## config.mk

```make
export PLATFORM = ihp-sg13g2
export DESIGN_NAME = qpsk_symbol_scheduler
export DESIGN_NICKNAME = d
export VERILOG_FILES = /design/src/rtl/qpsk_symbol_scheduler_pkg.sv /design/src/rtl/qpsk_symbol_scheduler_regs.sv /design/src/rtl/qpsk_symbol_scheduler.sv
export SDC_FILE = /design/constraint.sdc
export NUM_CORES = 1
export LEC_CHECK = 0
export ABC_AREA = 0
export BUFFER_PORTS_ARGS = -buffer_cell sg13g2_buf_2
export CAP_MARGIN = 30
export CORE_UTILIZATION = 54
export DETAILED_ROUTE_END_ITERATION = 10
export GPL_ROUTABILITY_DRIVEN = 0
export PLACE_DENSITY = 0.88
export RECOVER_POWER = 100
export SETUP_SLACK_MARGIN = 0.15
export SKIP_CTS_REPAIR_TIMING = 1
export SYNTH_ARGS = -nofsm -noshare
export SYNTH_HDL_FRONTEND = slang
export SYNTH_SLANG_ARGS = --single-unit
export TNS_END_PERCENT = 20
```

## constraint.sdc

```tcl
create_clock -name axis_data_clk -period 1.7 [get_ports axis_data_clk]
set_clock_uncertainty 0.1 [all_clocks]
set_input_delay 0 -clock axis_data_clk [delete_from_list [all_inputs] [get_ports axis_data_clk]]
set_output_delay 0 -clock axis_data_clk [all_outputs]
set_load 0.01 [all_outputs]
```

## src/rtl/qpsk_symbol_scheduler_pkg.sv

```systemverilog
// Shared definitions for the QPSK symbol scheduler: CtrlPort register map,
// REG_CTRL bit positions and the scheduler FSM encoding.
package qpsk_symbol_scheduler_pkg;

    localparam logic [19:0] REG_REPEAT = 20'h0;
    localparam logic [19:0] REG_CTRL   = 20'h4;
    localparam logic [19:0] REG_SYMCNT = 20'h8;
    localparam logic [19:0] REG_STATUS = 20'hC;

    localparam int CTRL_EN_BIT  = 0;
    localparam int CTRL_MSB_BIT = 1;

    typedef enum logic {
        ST_IDLE = 1'b0,
        ST_EMIT = 1'b1
    } sched_state_t;

    // Observable FSM snapshot; busy status and out_tlast are derived from it.
    typedef struct packed {
        sched_state_t state;
        logic         last_beat;
    } sched_dbg_t;

endpackage

```

## src/rtl/qpsk_symbol_scheduler_regs.sv

```systemverilog
// CtrlPort register file: repeat count with clamping, enable/bit-order control,
// symbol counter and busy status. Every request is acknowledged one cycle later.
module qpsk_symbol_scheduler_regs
    import qpsk_symbol_scheduler_pkg::*;
#(
    parameter int MAX_REPEAT        = 16,
    parameter int REP_W             = 5,
    parameter int DEFAULT_REPEAT    = 4,
    parameter bit DEFAULT_MSB_FIRST = 1'b1
) (
    input  logic             clk,
    input  logic             rst,
    input  logic             req_wr,
    input  logic             req_rd,
    input  logic [19:0]      req_addr,
    input  logic [31:0]      req_data,
    input  logic             sym_beat,
    input  logic             busy,
    output logic             resp_ack,
    output logic [31:0]      resp_data,
    output logic [REP_W-1:0] rep_cfg,
    output logic             enable,
    output logic             msb_first
);

    logic [31:0]      sym_cnt;
    logic [31:0]      rd_data;
    logic [REP_W-1:0] wr_rep;

    always_comb begin
        rd_data = 32'd0;
        case (req_addr)
            REG_REPEAT: rd_data = 32'(rep_cfg);
            REG_CTRL:   rd_data = {30'd0, msb_first, enable};
            REG_SYMCNT: rd_data = sym_cnt;
            REG_STATUS: rd_data = {31'd0, busy};
            default:    rd_data = 32'd0;
        endcase
    end

    // A repeat of zero would never emit, so it is promoted to one.
    always_comb begin
        wr_rep = req_data[REP_W-1:0];
        if (req_data == 32'd0) begin
            wr_rep = REP_W'(1);
        end else if (req_data > 32'(MAX_REPEAT)) begin
            wr_rep = REP_W'(MAX_REPEAT);
        end
    end

    always_ff @(posedge clk) begin
        if (rst) begin
            resp_ack  <= 1'b0;
            resp_data <= 32'd0;
            rep_cfg   <= REP_W'(DEFAULT_REPEAT);
            enable    <= 1'b0;
            msb_first <= DEFAULT_MSB_FIRST;
            sym_cnt   <= 32'd0;
        end else begin
            resp_ack  <= req_rd | req_wr;
            resp_data <= req_rd ? rd_data : 32'd0;
            if (req_wr) begin
                case (req_addr)
                    REG_REPEAT: rep_cfg <= wr_rep;
                    REG_CTRL: begin
                        enable    <= req_data[CTRL_EN_BIT];
                        msb_first <= req_data[CTRL_MSB_BIT];
                    end
                    default: ;
                endcase
            end
            if (req_wr && req_addr == REG_SYMCNT) begin
                sym_cnt <= 32'd0;
            end else if (sym_beat) begin
                sym_cnt <= sym_cnt + 32'd1;
            end
        end
    end

endmodule

```

## src/rtl/qpsk_symbol_scheduler.sv

```systemverilog
// Splits each 32-bit input word into 16 dibits and emits each dibit rep_sh
// times; repeat and bit order are snapshotted per word at acceptance.
module qpsk_symbol_scheduler
    import qpsk_symbol_scheduler_pkg::*;
#(
    parameter int MAX_REPEAT        = 16,
    parameter int REP_W             = 5,
    parameter int DEFAULT_REPEAT    = 4,
    parameter bit DEFAULT_MSB_FIRST = 1'b1
) (
    input  logic        axis_data_clk,
    input  logic        axis_data_rst,
    input  logic        s_ctrlport_req_wr,
    input  logic        s_ctrlport_req_rd,
    input  logic [19:0] s_ctrlport_req_addr,
    input  logic [31:0] s_ctrlport_req_data,
    output logic        s_ctrlport_resp_ack,
    output logic [31:0] s_ctrlport_resp_data,
    input  logic [31:0] in_tdata,
    input  logic        in_tlast,
    input  logic        in_tvalid,
    output logic        in_tready,
    output logic [31:0] out_tdata,
    output logic        out_tlast,
    output logic        out_tvalid,
    input  logic        out_tready
);

    // Both streams use AXI-Stream semantics: a beat transfers on a rising edge
    // where valid && ready; valid never drops and data/last never change
    // until that beat transfers.

    sched_state_t     state, state_nx;
    sched_dbg_t       dbg;
    logic [31:0]      word_sh;
    logic             tlast_sh;
    logic [REP_W-1:0] rep_sh;
    logic             ord_sh;
    logic [3:0]       idx;
    logic [REP_W-1:0] rcnt;
    logic             last_rep;
    logic             out_hs;
    logic [4:0]       shamt;
    logic [1:0]       dibit;
    logic [REP_W-1:0] rep_cfg;
    logic             enable;
    logic             msb_first;

    assign last_rep      = (rcnt == rep_sh - REP_W'(1));
    assign out_hs        = out_tvalid & out_tready;
    assign dbg.state     = state;
    assign dbg.last_beat = (idx == 4'hF) && last_rep;

    always_comb begin
        state_nx   = state;
        in_tready  = 1'b0;
        out_tvalid = 1'b0;
        case (state)
            ST_IDLE: begin
                in_tready = enable;
                if (enable && in_tvalid) begin
                    state_nx = ST_EMIT;
                end
            end
            ST_EMIT: begin
                out_tvalid = 1'b1;
                if (out_tready && dbg.last_beat) begin
                    state_nx = ST_IDLE;
                end
            end
            default: state_nx = ST_IDLE;
        endcase
    end

    always_ff @(posedge axis_data_clk) begin
        if (axis_data_rst) begin
            state    <= ST_IDLE;
            word_sh  <= 32'd0;
            tlast_sh <= 1'b0;
            rep_sh   <= REP_W'(1);
            ord_sh   <= 1'b0;
            idx      <= 4'd0;
            rcnt     <= '0;
        end else begin
            state <= state_nx;
            if (in_tready && in_tvalid) begin
                word_sh  <= in_tdata;
                tlast_sh <= in_tlast;
                rep_sh   <= rep_cfg;
                ord_sh   <= msb_first;
                idx      <= 4'd0;
                rcnt     <= '0;
            end else if (out_hs) begin
                if (last_rep) begin
                    rcnt <= '0;
                    idx  <= idx + 4'd1;
                end else begin
                    rcnt <= rcnt + REP_W'(1);
                end
            end
        end
    end

    // MSB-first dibit i sits at bit 30-2i = 2*(15-i) = 2*~i.
    assign shamt     = ord_sh ? {~idx, 1'b0} : {idx, 1'b0};
    assign dibit     = word_sh[shamt +: 2];
    assign out_tdata = out_tvalid ? {30'd0, dibit} : 32'd0;
    assign out_tlast = out_tvalid & tlast_sh & dbg.last_beat;

    qpsk_symbol_scheduler_regs #(
        .MAX_REPEAT       (MAX_REPEAT),
        .REP_W            (REP_W),
        .DEFAULT_REPEAT   (DEFAULT_REPEAT),
        .DEFAULT_MSB_FIRST(DEFAULT_MSB_FIRST)
    ) u_regs (
        .clk      (axis_data_clk),
        .rst      (axis_data_rst),
        .req_wr   (s_ctrlport_req_wr),
        .req_rd   (s_ctrlport_req_rd),
        .req_addr (s_ctrlport_req_addr),
        .req_data (s_ctrlport_req_data),
        .sym_beat (out_hs),
        .busy     (dbg.state == ST_EMIT),
        .resp_ack (s_ctrlport_resp_ack),
        .resp_data(s_ctrlport_resp_data),
        .rep_cfg  (rep_cfg),
        .enable   (enable),
        .msb_first(msb_first)
    );

endmodule
```

==> results of run 1 <==
[area by class of cell]
class | count | area share (%)
sequential | 121 | 38.5
multi-input combinational | 420 | 27.8
timing repair buffer | 238 | 15.9
clock buffer | 49 | 9.77
tie | 151 | 7.12
inverter | 17 | 0.601
clock inverter | 7 | 0.247
[final timing paths]
path / start / endpoint / slack, ps / cells after the start
max: u_regs.sym_cnt[0]$_SDFFE_PP0P_ / u_regs.sym_cnt[21]$_SDFFE_PP0P_ / 20 / 8
min: s_ctrlport_req_addr[17] / u_regs.resp_data[11]$_SDFF_PP0_ / 20 / 6
max reg2reg: u_regs.sym_cnt[0]$_SDFFE_PP0P_ / u_regs.sym_cnt[21]$_SDFFE_PP0P_ / 20 / 8
min reg2reg: u_regs.sym_cnt[29]$_SDFFE_PP0P_ / u_regs.resp_data[29]$_SDFF_PP0_ / 200 / 1
[metrics by stage]
step	setup slack [ps]	utilization, %
after floorplan	242	-
after global placement	151	64.9
after detailed placement	162	64.9
after CTS	-254	72.7
after global routing	-49.1	77.7
final	21.3	77.7
[layer usage]
layer,global-route usage [%],vias up
Metal5,0,-
Metal4,0.188,6
Metal3,14.6,400
Metal2,27.1,2823
Metal1,-,2762
[sequential cells by signal, indices dropped and copies added, names as in the netlist, 4 cells and up]
signal            flops
u_regs.resp_data     32
u_regs.sym_cnt       32
word_sh              32
rcnt                  5
rep_sh                5
u_regs.rep_cfg        5
idx                   4
[placed cells by master, fill, tap and decap left out, types with 4 or more instances in the layout]
master,instances
nor4_1,14
nand3_1,17
xnor2_1,30
nand4_1,16
a21oi_1,50
nand2b_1,6
tiehi,121
tielo,30
dfrbpq_1,118
nor2b_1,6
buf_2,92
and2_1,49
mux2_1,10
inv_1,24
nor2_1,55
nor3_1,11
dlygate4sd3_1,54
or2_1,4
buf_1,87
buf_8,36
buf_16,16
mux4_1,9
nand2_1,97
o21ai_1,9
xor2_1,15
[kinds of logic after synthesis]
kind of cell / synth area share, %
simple gates: 23.0
xor+xnor: 6.00
buf+inv: 6.21
compound gates: 5.48
other cells: 0.133
mux: 4.81
flops: 54.4
[power by group]
part / switching [mW] / total (mW) / internal [mW]
sequential: 0.000365 / 3.85 / 3.85
clock: 1.20 / 4.00 / 2.80
combinational: 0.124 / 0.246 / 0.122
total: 1.33 / 8.09 / 6.77
[worst max-delay path, cell delays in order (launching register included)]
cell,delay (ps)
dfrbpq_1,240
nand4_1,130
buf_1,140
nor4_1,270
nand4_1,170
buf_2,150
nor3_1,150
xnor2_1,150
nor2_1,60
==> flow_summary.toml, run 1 <==
[timing]
slew_headroom_pct = 85.8
setup_viol = 0
hold_viol = 0
max_freq_ghz = 0.596
worstMarginPinSlew_ps = 356
layout_min_cycle_time_ps = 1680
drv_slew = 0
drv_fanout = 1
fin_setup_tns_ps = 0
hold_ws_ps = 22.9
timing.final.crit_share_pct = 98.7
rsz0062_at_grt = "true"

[synth]
synthTopCellsByCount = "dfrbpq_1, nand2_1, buf_1"
yosysSeqAreaShare_pct = 54.4
synth_area_leader_cell = "dfrbpq_1"
yosysWarnings = 1
yosysMostFrequentCell = "dfrbpq_1"
syn_area_um2 = 10900
syn-instance-count = 627
yosysUniqueCellTypes = 34
syn_avg_cell_area_um2 = 17.4
synth_ff_type = "dfrbpq_1"
synth-seq-cells = 121
synth_area_leaders = "dfrbpq_1, nand2_1, a21oi_1, and2_1, xnor2_1"
synth_top_area_share_pct = 54.4

[floorplan]
pin_count = 159
initial_core_util_pct = 55.0
die_height_um = 177
rows = 37
taps = 0
die_w_um = 177
coreArea_um2 = 19800
die_area_um2 = 31300

[final_layout]
multi_input_area_um2 = 4290
post_layout_nonfiller_instances = 1003
num_antenna_cells = 0
fin_nets = 1089
fin_area_um2 = 15400
n_fill_cell = 699
area_delta_synth_final_pct = 41.3
regArea_um2 = 5930
drive_gt1_share_pct = 15.8

[global_route]
grt_start_max_net_pins = 17
grt_pass1_wl_um = 36100
track_usage_pct = 10.1
grt_pass1_vias = 5232
grt_remaining_overflow = 0
grt_antenna_before_repair = 0

[placed_design]
place_area_um2 = 12900
dp_cells = 879
portBuffers = 128
place_hpwl_um = 16400

[drt]
wl_per_cell_um = 30.4
routed_wl_um = 30500
wl_metal2_um = 16000
dr_wl_metal3_um = 11500
drc = 0
firstDrtPassIters = 4
viasPerCell = 5.97
ant_nets = 0
wl_metal4_um = 3000
route.vias.total = 5991
top_layer_used = "Metal5"
drtIter0Drc = 604

[clocking]
cts_tree = "done"
clock-sinks = 121
cts_root_buf = "buf_8"
h-tree-depth = 5
path_clk_slew_ps = 30
cts_buffer_depth = 3
worstSkewPairLatency_ps = 370
numCtsBuffers = 49

[critical_path]
end_kind = "flop"
crit_fanout = 7
critPathRequiredTime_ps = 1840
cp-start-kind = "flop"
crit_type = "flop to flop"
arrival_ps = 1820

[power_and_ir_drop]
power_mw = 8.09
max-vdd-ir-drop_uv = 9850
p_leak_nw = 413
p_per_area_nw_per_um2 = 526

[worst_hold_path]
hp-class = "input pin to flop"

[outcome]
violations = "fanout limit"
status = "complete, but fails checks"

[job]
drv_cap = 0
No activity file was read; power rests on OpenSTA's default activity.
==> inputs of run 2 (changes only) <==
Settings changed: CTS_CLUSTER_SIZE set to 6, PLACE_DENSITY 0.88 to 0.82.
==> run 2 against run 1 <==
The run ends with hold timing, fanout limit unresolved; clock power is 2% lower; sequential share of layout area down 0.11 points; worst hold slack worse by 55 ps; routed wire length fell by 9.9%; design area up 0.28%; non-clock buffer count rose by 2; first-iteration DRC count shrank 23%; setup slack gained 23 ps; utilization up 0.22 points; combinational power shrank 2%; final cell count is 0.20% higher; die area unchanged.
==> flow_summary.toml, run 2 (synthesis results as in run 1) <==
[outcome]
status = "complete, but fails checks"
violations = "hold timing, fanout limit"

[clocking]
h-tree-depth = 5
clock-sinks = 121
path_clk_slew_ps = 30
cts_buffer_depth = 3
worstSkewPairLatency_ps = 370
cts_root_buf = "buf_8"
cts_tree = "done"
numCtsBuffers = 49

[final_layout]
reg.largest.list = "u_regs.resp_data (32), u_regs.sym_cnt (32), word_sh (32)"
n_fill_cell = 715
num_antenna_cells = 0
final_common_cell = "tiehi"
area_delta_synth_final_pct = 41.7
drive_gt1_share_pct = 16.6
final_cell_mix = "tiehi, dfrbpq_1, nand2_1"
fin_nets = 1091
utilization_pct = 78.0
post_layout_nonfiller_instances = 1005

[timing]
layout_min_cycle_time_ps = 1660
slew_headroom_pct = 87.1
setup_viol = 0
rsz0062_at_grt = "true"
hold_ws_ps = -32.6
worstMarginPinSlew_ps = 323
drv_fanout = 1
timing.final.crit_share_pct = 97.4
max_freq_ghz = 0.604
drv_slew = 0
hold_viol = 1

[power_and_ir_drop]
seq_power_share_pct = 48.0
switchingPower_mw = 1.25
max-vdd-ir-drop_uv = 5250
p_leak_nw = 406
p_per_area_nw_per_um2 = 519
intPower_mw = 6.77
pwr-share-comb_pct = 3.0
p_sw_share_pct = 15.6
power.share.clock_pct = 49.0

[drt]
firstDrtPassIters = 5
route.vias.total = 5685
ant_nets = 0
drc = 0
wl_per_cell_um = 27.3
routed_wl_um = 27500
drtIter0Drc = 465
viasPerCell = 5.66

[floorplan]
coreArea_um2 = 19800
die_height_um = 177
rows = 37
pin_count = 159
die_w_um = 177
taps = 0
die_area_um2 = 31300
initial_core_util_pct = 55.0

[placed_design]
dp_cells = 882
portBuffers = 128
place_hpwl_um = 17800

[worst_hold_path]
min_path_cells = 7
hp-class = "input pin to flop"

[critical_path]
cp-start-kind = "flop"
reg2reg_depth = 7
critPathRequiredTime_ps = 1600
end_kind = "output pin"
crit_fanout = 6
crit_type = "flop to output pin"
arrival_ps = 1560

[global_route]
track_usage_pct = 10.4
grt_antenna_before_repair = 0
grt_pass1_wl_um = 36700
grt_remaining_overflow = 0
grt_start_max_net_pins = 17
grt_pass1_vias = 5153

[job]
drv_cap = 0
## run 2: cell count changes in the layout (fill, tap and decap cells not counted)
cell / delta
buf_8: -2
and2_1: -1
and2_2: +1
nor2_1: -1
nor3_2: +3
buf_2: +4
nor3_1: -3
buf_4: +1
dlygate4sd3_1: +1
nor4_2: +1
nor2_2: +1
buf_1: -2
nor4_1: -1
## run 2: layout make-up
type | instances | area, µm² | area share [%]
clock inverter | 7 | 38.1 | 0.247
inverter | 17 | 92.5 | 0.599
timing repair buffer | 240 | 2450 | 15.9
clock buffer | 49 | 1500 | 9.74
tie | 151 | 1100 | 7.10
sequential | 121 | 5930 | 38.4
multi-input combinational | 420 | 4320 | 28.0
## run 2: power groups by stage
stage	clock, mW	combinational [mW]	sequential, mW
2_1_floorplan	0	0.0842	3.88
3_3_place_gp	0	0.148	3.88
3_5_place_dp	0	0.153	3.88
4_1_cts	3.92	0.154	3.85
5_1_grt	4.11	0.261	3.85
6_report	3.93	0.241	3.85
## run 2: per-layer routing
metal | GRT usage, % | routed length (µm) | vias up
Metal1 | - | - | 2762
Metal2 | 29.0 | 15000 | 2605
Metal3 | 14.2 | 10400 | 311
Metal4 | 0.289 | 2110 | 7
Metal5 | 0 | 48 | -
## run 2: critical path, stage by stage (launching register included)
cell	delay [ps]
dfrbpq_2	210
buf_8	90
nor2b_2	70
or2_2	180
mux4_1	260
o21ai_1	50
nand4_1	140
and2_1	110
buf_2	80
## run 2: final timing paths
kind | slack, ps | startpoint | end
max | 40 | idx[0]$_SDFFE_PP0P_ | out_tdata[0]
min | -30 | s_ctrlport_req_addr[11] | u_regs.rep_cfg[0]$_SDFFE_PP0P_
max reg2reg | 170 | rep_sh[0]$_SDFFE_PP1P_ | rcnt[1]$_SDFFE_PP0P_
min reg2reg | 190 | u_regs.sym_cnt[19]$_SDFFE_PP0P_ | u_regs.resp_data[19]$_SDFF_PP0_
## run 2: metrics by stage
| step | hold WS (ps) | setup TNS [ps] | area (µm²) | power [mW] | setup WS, ps |
|---|---|---|---|---|---|
| after detailed placement | 41.0 | 0 | 12900 | 4.03 | 57.1 |
| after global routing | 16.4 | -72.7 | 15400 | 8.21 | -72.7 |
| after global placement | 38.5 | 0 | 12900 | 4.03 | 256 |
| after floorplan | 5.76 | 0 | 12000 | 3.96 | 242 |
| final | -32.6 | 0 | 15400 | 8.02 | 44.6 |
| after CTS | -337 | -278 | 14400 | 7.93 | -192 |
==> inputs of run 3 (changes only) <==
--- a/config.mk
+++ b/config.mk
@@ -9,9 +9,9 @@
 export BUFFER_PORTS_ARGS = -buffer_cell sg13g2_buf_2
 export CAP_MARGIN = 30
-export CORE_UTILIZATION = 54
+export CORE_UTILIZATION = 58
 export CTS_CLUSTER_SIZE = 6
 export DETAILED_ROUTE_END_ITERATION = 10
 export GPL_ROUTABILITY_DRIVEN = 0
-export PLACE_DENSITY = 0.82
+export PLACE_DENSITY = 0.87
 export RECOVER_POWER = 100
 export SETUP_SLACK_MARGIN = 0.15
==> constraint.sdc (replaced) <==
create_clock -name axis_data_clk -period 2.1 [get_ports axis_data_clk]
set_clock_uncertainty 0.1 [all_clocks]
set_input_delay 0.42 -clock axis_data_clk [delete_from_list [all_inputs] [get_ports axis_data_clk]]
set_output_delay 0.42 -clock axis_data_clk [all_outputs]
set_load 0.01 [all_outputs]
==> run 3 against run 2 <==
The run ends with fanout limit, setup timing unresolved; power shrank 37%; first-iteration DRC count shrank 31%; sequential power shrank 19%; combinational power shrank 44%; utilization shrank 1.8 points; critical path type unchanged; critical endpoint unchanged; highest routed layer unchanged.
==> flow_summary.toml, run 3 (synthesis results as in run 1) <==
[final_layout]
area_delta_synth_final_pct = 26.6
reg.largest.list = "u_regs.resp_data (32), u_regs.sym_cnt (32), word_sh (32)"
fin_nets = 1029
drive_gt1_share_pct = 17.0
num_antenna_cells = 0
final_cell_mix = "tiehi, dfrbpq_1, nand2_1"
post_layout_nonfiller_instances = 943
utilization_pct = 76.2
final_common_cell = "tiehi"

[drt]
firstDrtPassIters = 5
viasPerCell = 5.49
ant_nets = 0
dr_wl_metal3_um = 9200
wl_per_cell_um = 24.6
drc = 0
drtIter0Drc = 322
wl_metal4_um = 1270
wl_metal2_um = 12800
route.vias.total = 5179
routed_wl_um = 23200

[critical_path]
regToRegEndpoint = "u_regs.sym_cnt[29]$_SDFFE_PP0P_"
crit_type = "flop to output pin"
crit_fanout = 7
reg2reg_depth = 6
timing.rr.start = "u_regs.sym_cnt[0]$_SDFFE_PP0P_"
r2r_slack_ps = 430
end_kind = "output pin"
critPathRequiredTime_ps = 1580
arrival_ps = 1600
cp-start-kind = "flop"

[floorplan]
pin_count = 159
taps = 0
die_height_um = 172
initial_core_util_pct = 60.2
die_area_um2 = 29600
rows = 35
coreArea_um2 = 18100
die_w_um = 172

[clocking]
path_clk_slew_ps = 40
cts_tree = "done"
cts_root_buf = "buf_4"
cts_buffer_depth = 3
h-tree-depth = 5
numCtsBuffers = 49
worstSkewPairLatency_ps = 420
clock-sinks = 121

[timing]
slew_headroom_pct = 85.0
worstMarginPinSlew_ps = 377
setup_viol = 2
drv_slew = 0
hold_viol = 0
setup_ws_ps = -21.8
layout_min_cycle_time_ps = 2120
timing.final.crit_share_pct = 101
rsz0062_at_grt = "true"
drv_fanout = 1
max_freq_ghz = 0.471

[global_route]
grt_pass1_vias = 5189
grt_remaining_overflow = 0
grt_antenna_before_repair = 0
grt_pass1_wl_um = 35200
grt_start_max_net_pins = 17
track_usage_pct = 10.5

[placed_design]
preCtsSetupSlack_ps = 181
dp_cells = 879
portBuffers = 128
place_hpwl_um = 17400

[power_and_ir_drop]
p_per_area_nw_per_um2 = 368
p_leak_nw = 352
max-vdd-ir-drop_uv = 4650

[job]
drv_cap = 0

[outcome]
status = "complete, but fails checks"
violations = "fanout limit, setup timing"

[worst_hold_path]
hp-class = "input pin to flop"
min-delay-start = "in_tdata[3]"
min_delay_worst_endpoint = "word_sh[3]$_SDFFE_PP0P_"
min_path_cells = 3
==> run 3: power breakdown <==
group	internal (mW)	switching, mW
sequential	3.11	0.000153
clock	1.14	0.688
combinational	0.0531	0.0810
total	4.30	0.769
==> run 3: layer usage <==
layer | vias to the layer above | GRT usage, % | part of all wire (%)
Metal1 | 2634 | - | -
Metal2 | 2339 | 28.0 | 55
Metal3 | 204 | 14.9 | 40
Metal4 | 2 | 0.491 | 5.5
Metal5 | - | 0 | 0.013
==> run 3: how the worst max path moves through the flow <==
stage | from | endpoint | depth (start not counted)
finish | ord_sh$_SDFFE_PP0P_ | out_tdata[0] | 7
global route | ord_sh$_SDFFE_PP0P_ | out_tdata[0] | 7
CTS | ord_sh$_SDFFE_PP0P_ | out_tdata[0] | 7
detailed placement | out_tready | u_regs.sym_cnt[29]$_SDFFE_PP0P_ | 7
global placement | ord_sh$_SDFFE_PP0P_ | out_tdata[0] | 7
floorplan | idx[0]$_SDFFE_PP0P_ | out_tdata[0] | 8
==> run 3: final cells by class <==
cell class,instances,area (µm²)
clock inverters,7,38.1
clock buffers,49,856
fillers,732,4310
inverters,17,92.5
repair buffers,178,1470
multi-input cells,420,4300
tie cells,151,1100
flip-flops and latches,121,5940
==> run 3: per-stage QoR <==
stage	power, mW	setup TNS [ps]	hold WS (ps)	instance area, µm²
final	5.07	-22.0	65.8	13800
after floorplan	3.21	0	165	12000
after detailed placement	3.27	0	181	12900
after CTS	5.07	-377	55.1	13800
after global placement	3.26	0	186	12900
after global routing	5.20	-245	47.7	13800
==> run 3: critical path: stages, from the launching register on <==
cell and delay (ps):
dfrbpq_2 230, nor2b_2 140, or2_2 170, mux4_1 250, o21ai_1 60, nand4_1 150
and2_1 100, buf_2 80
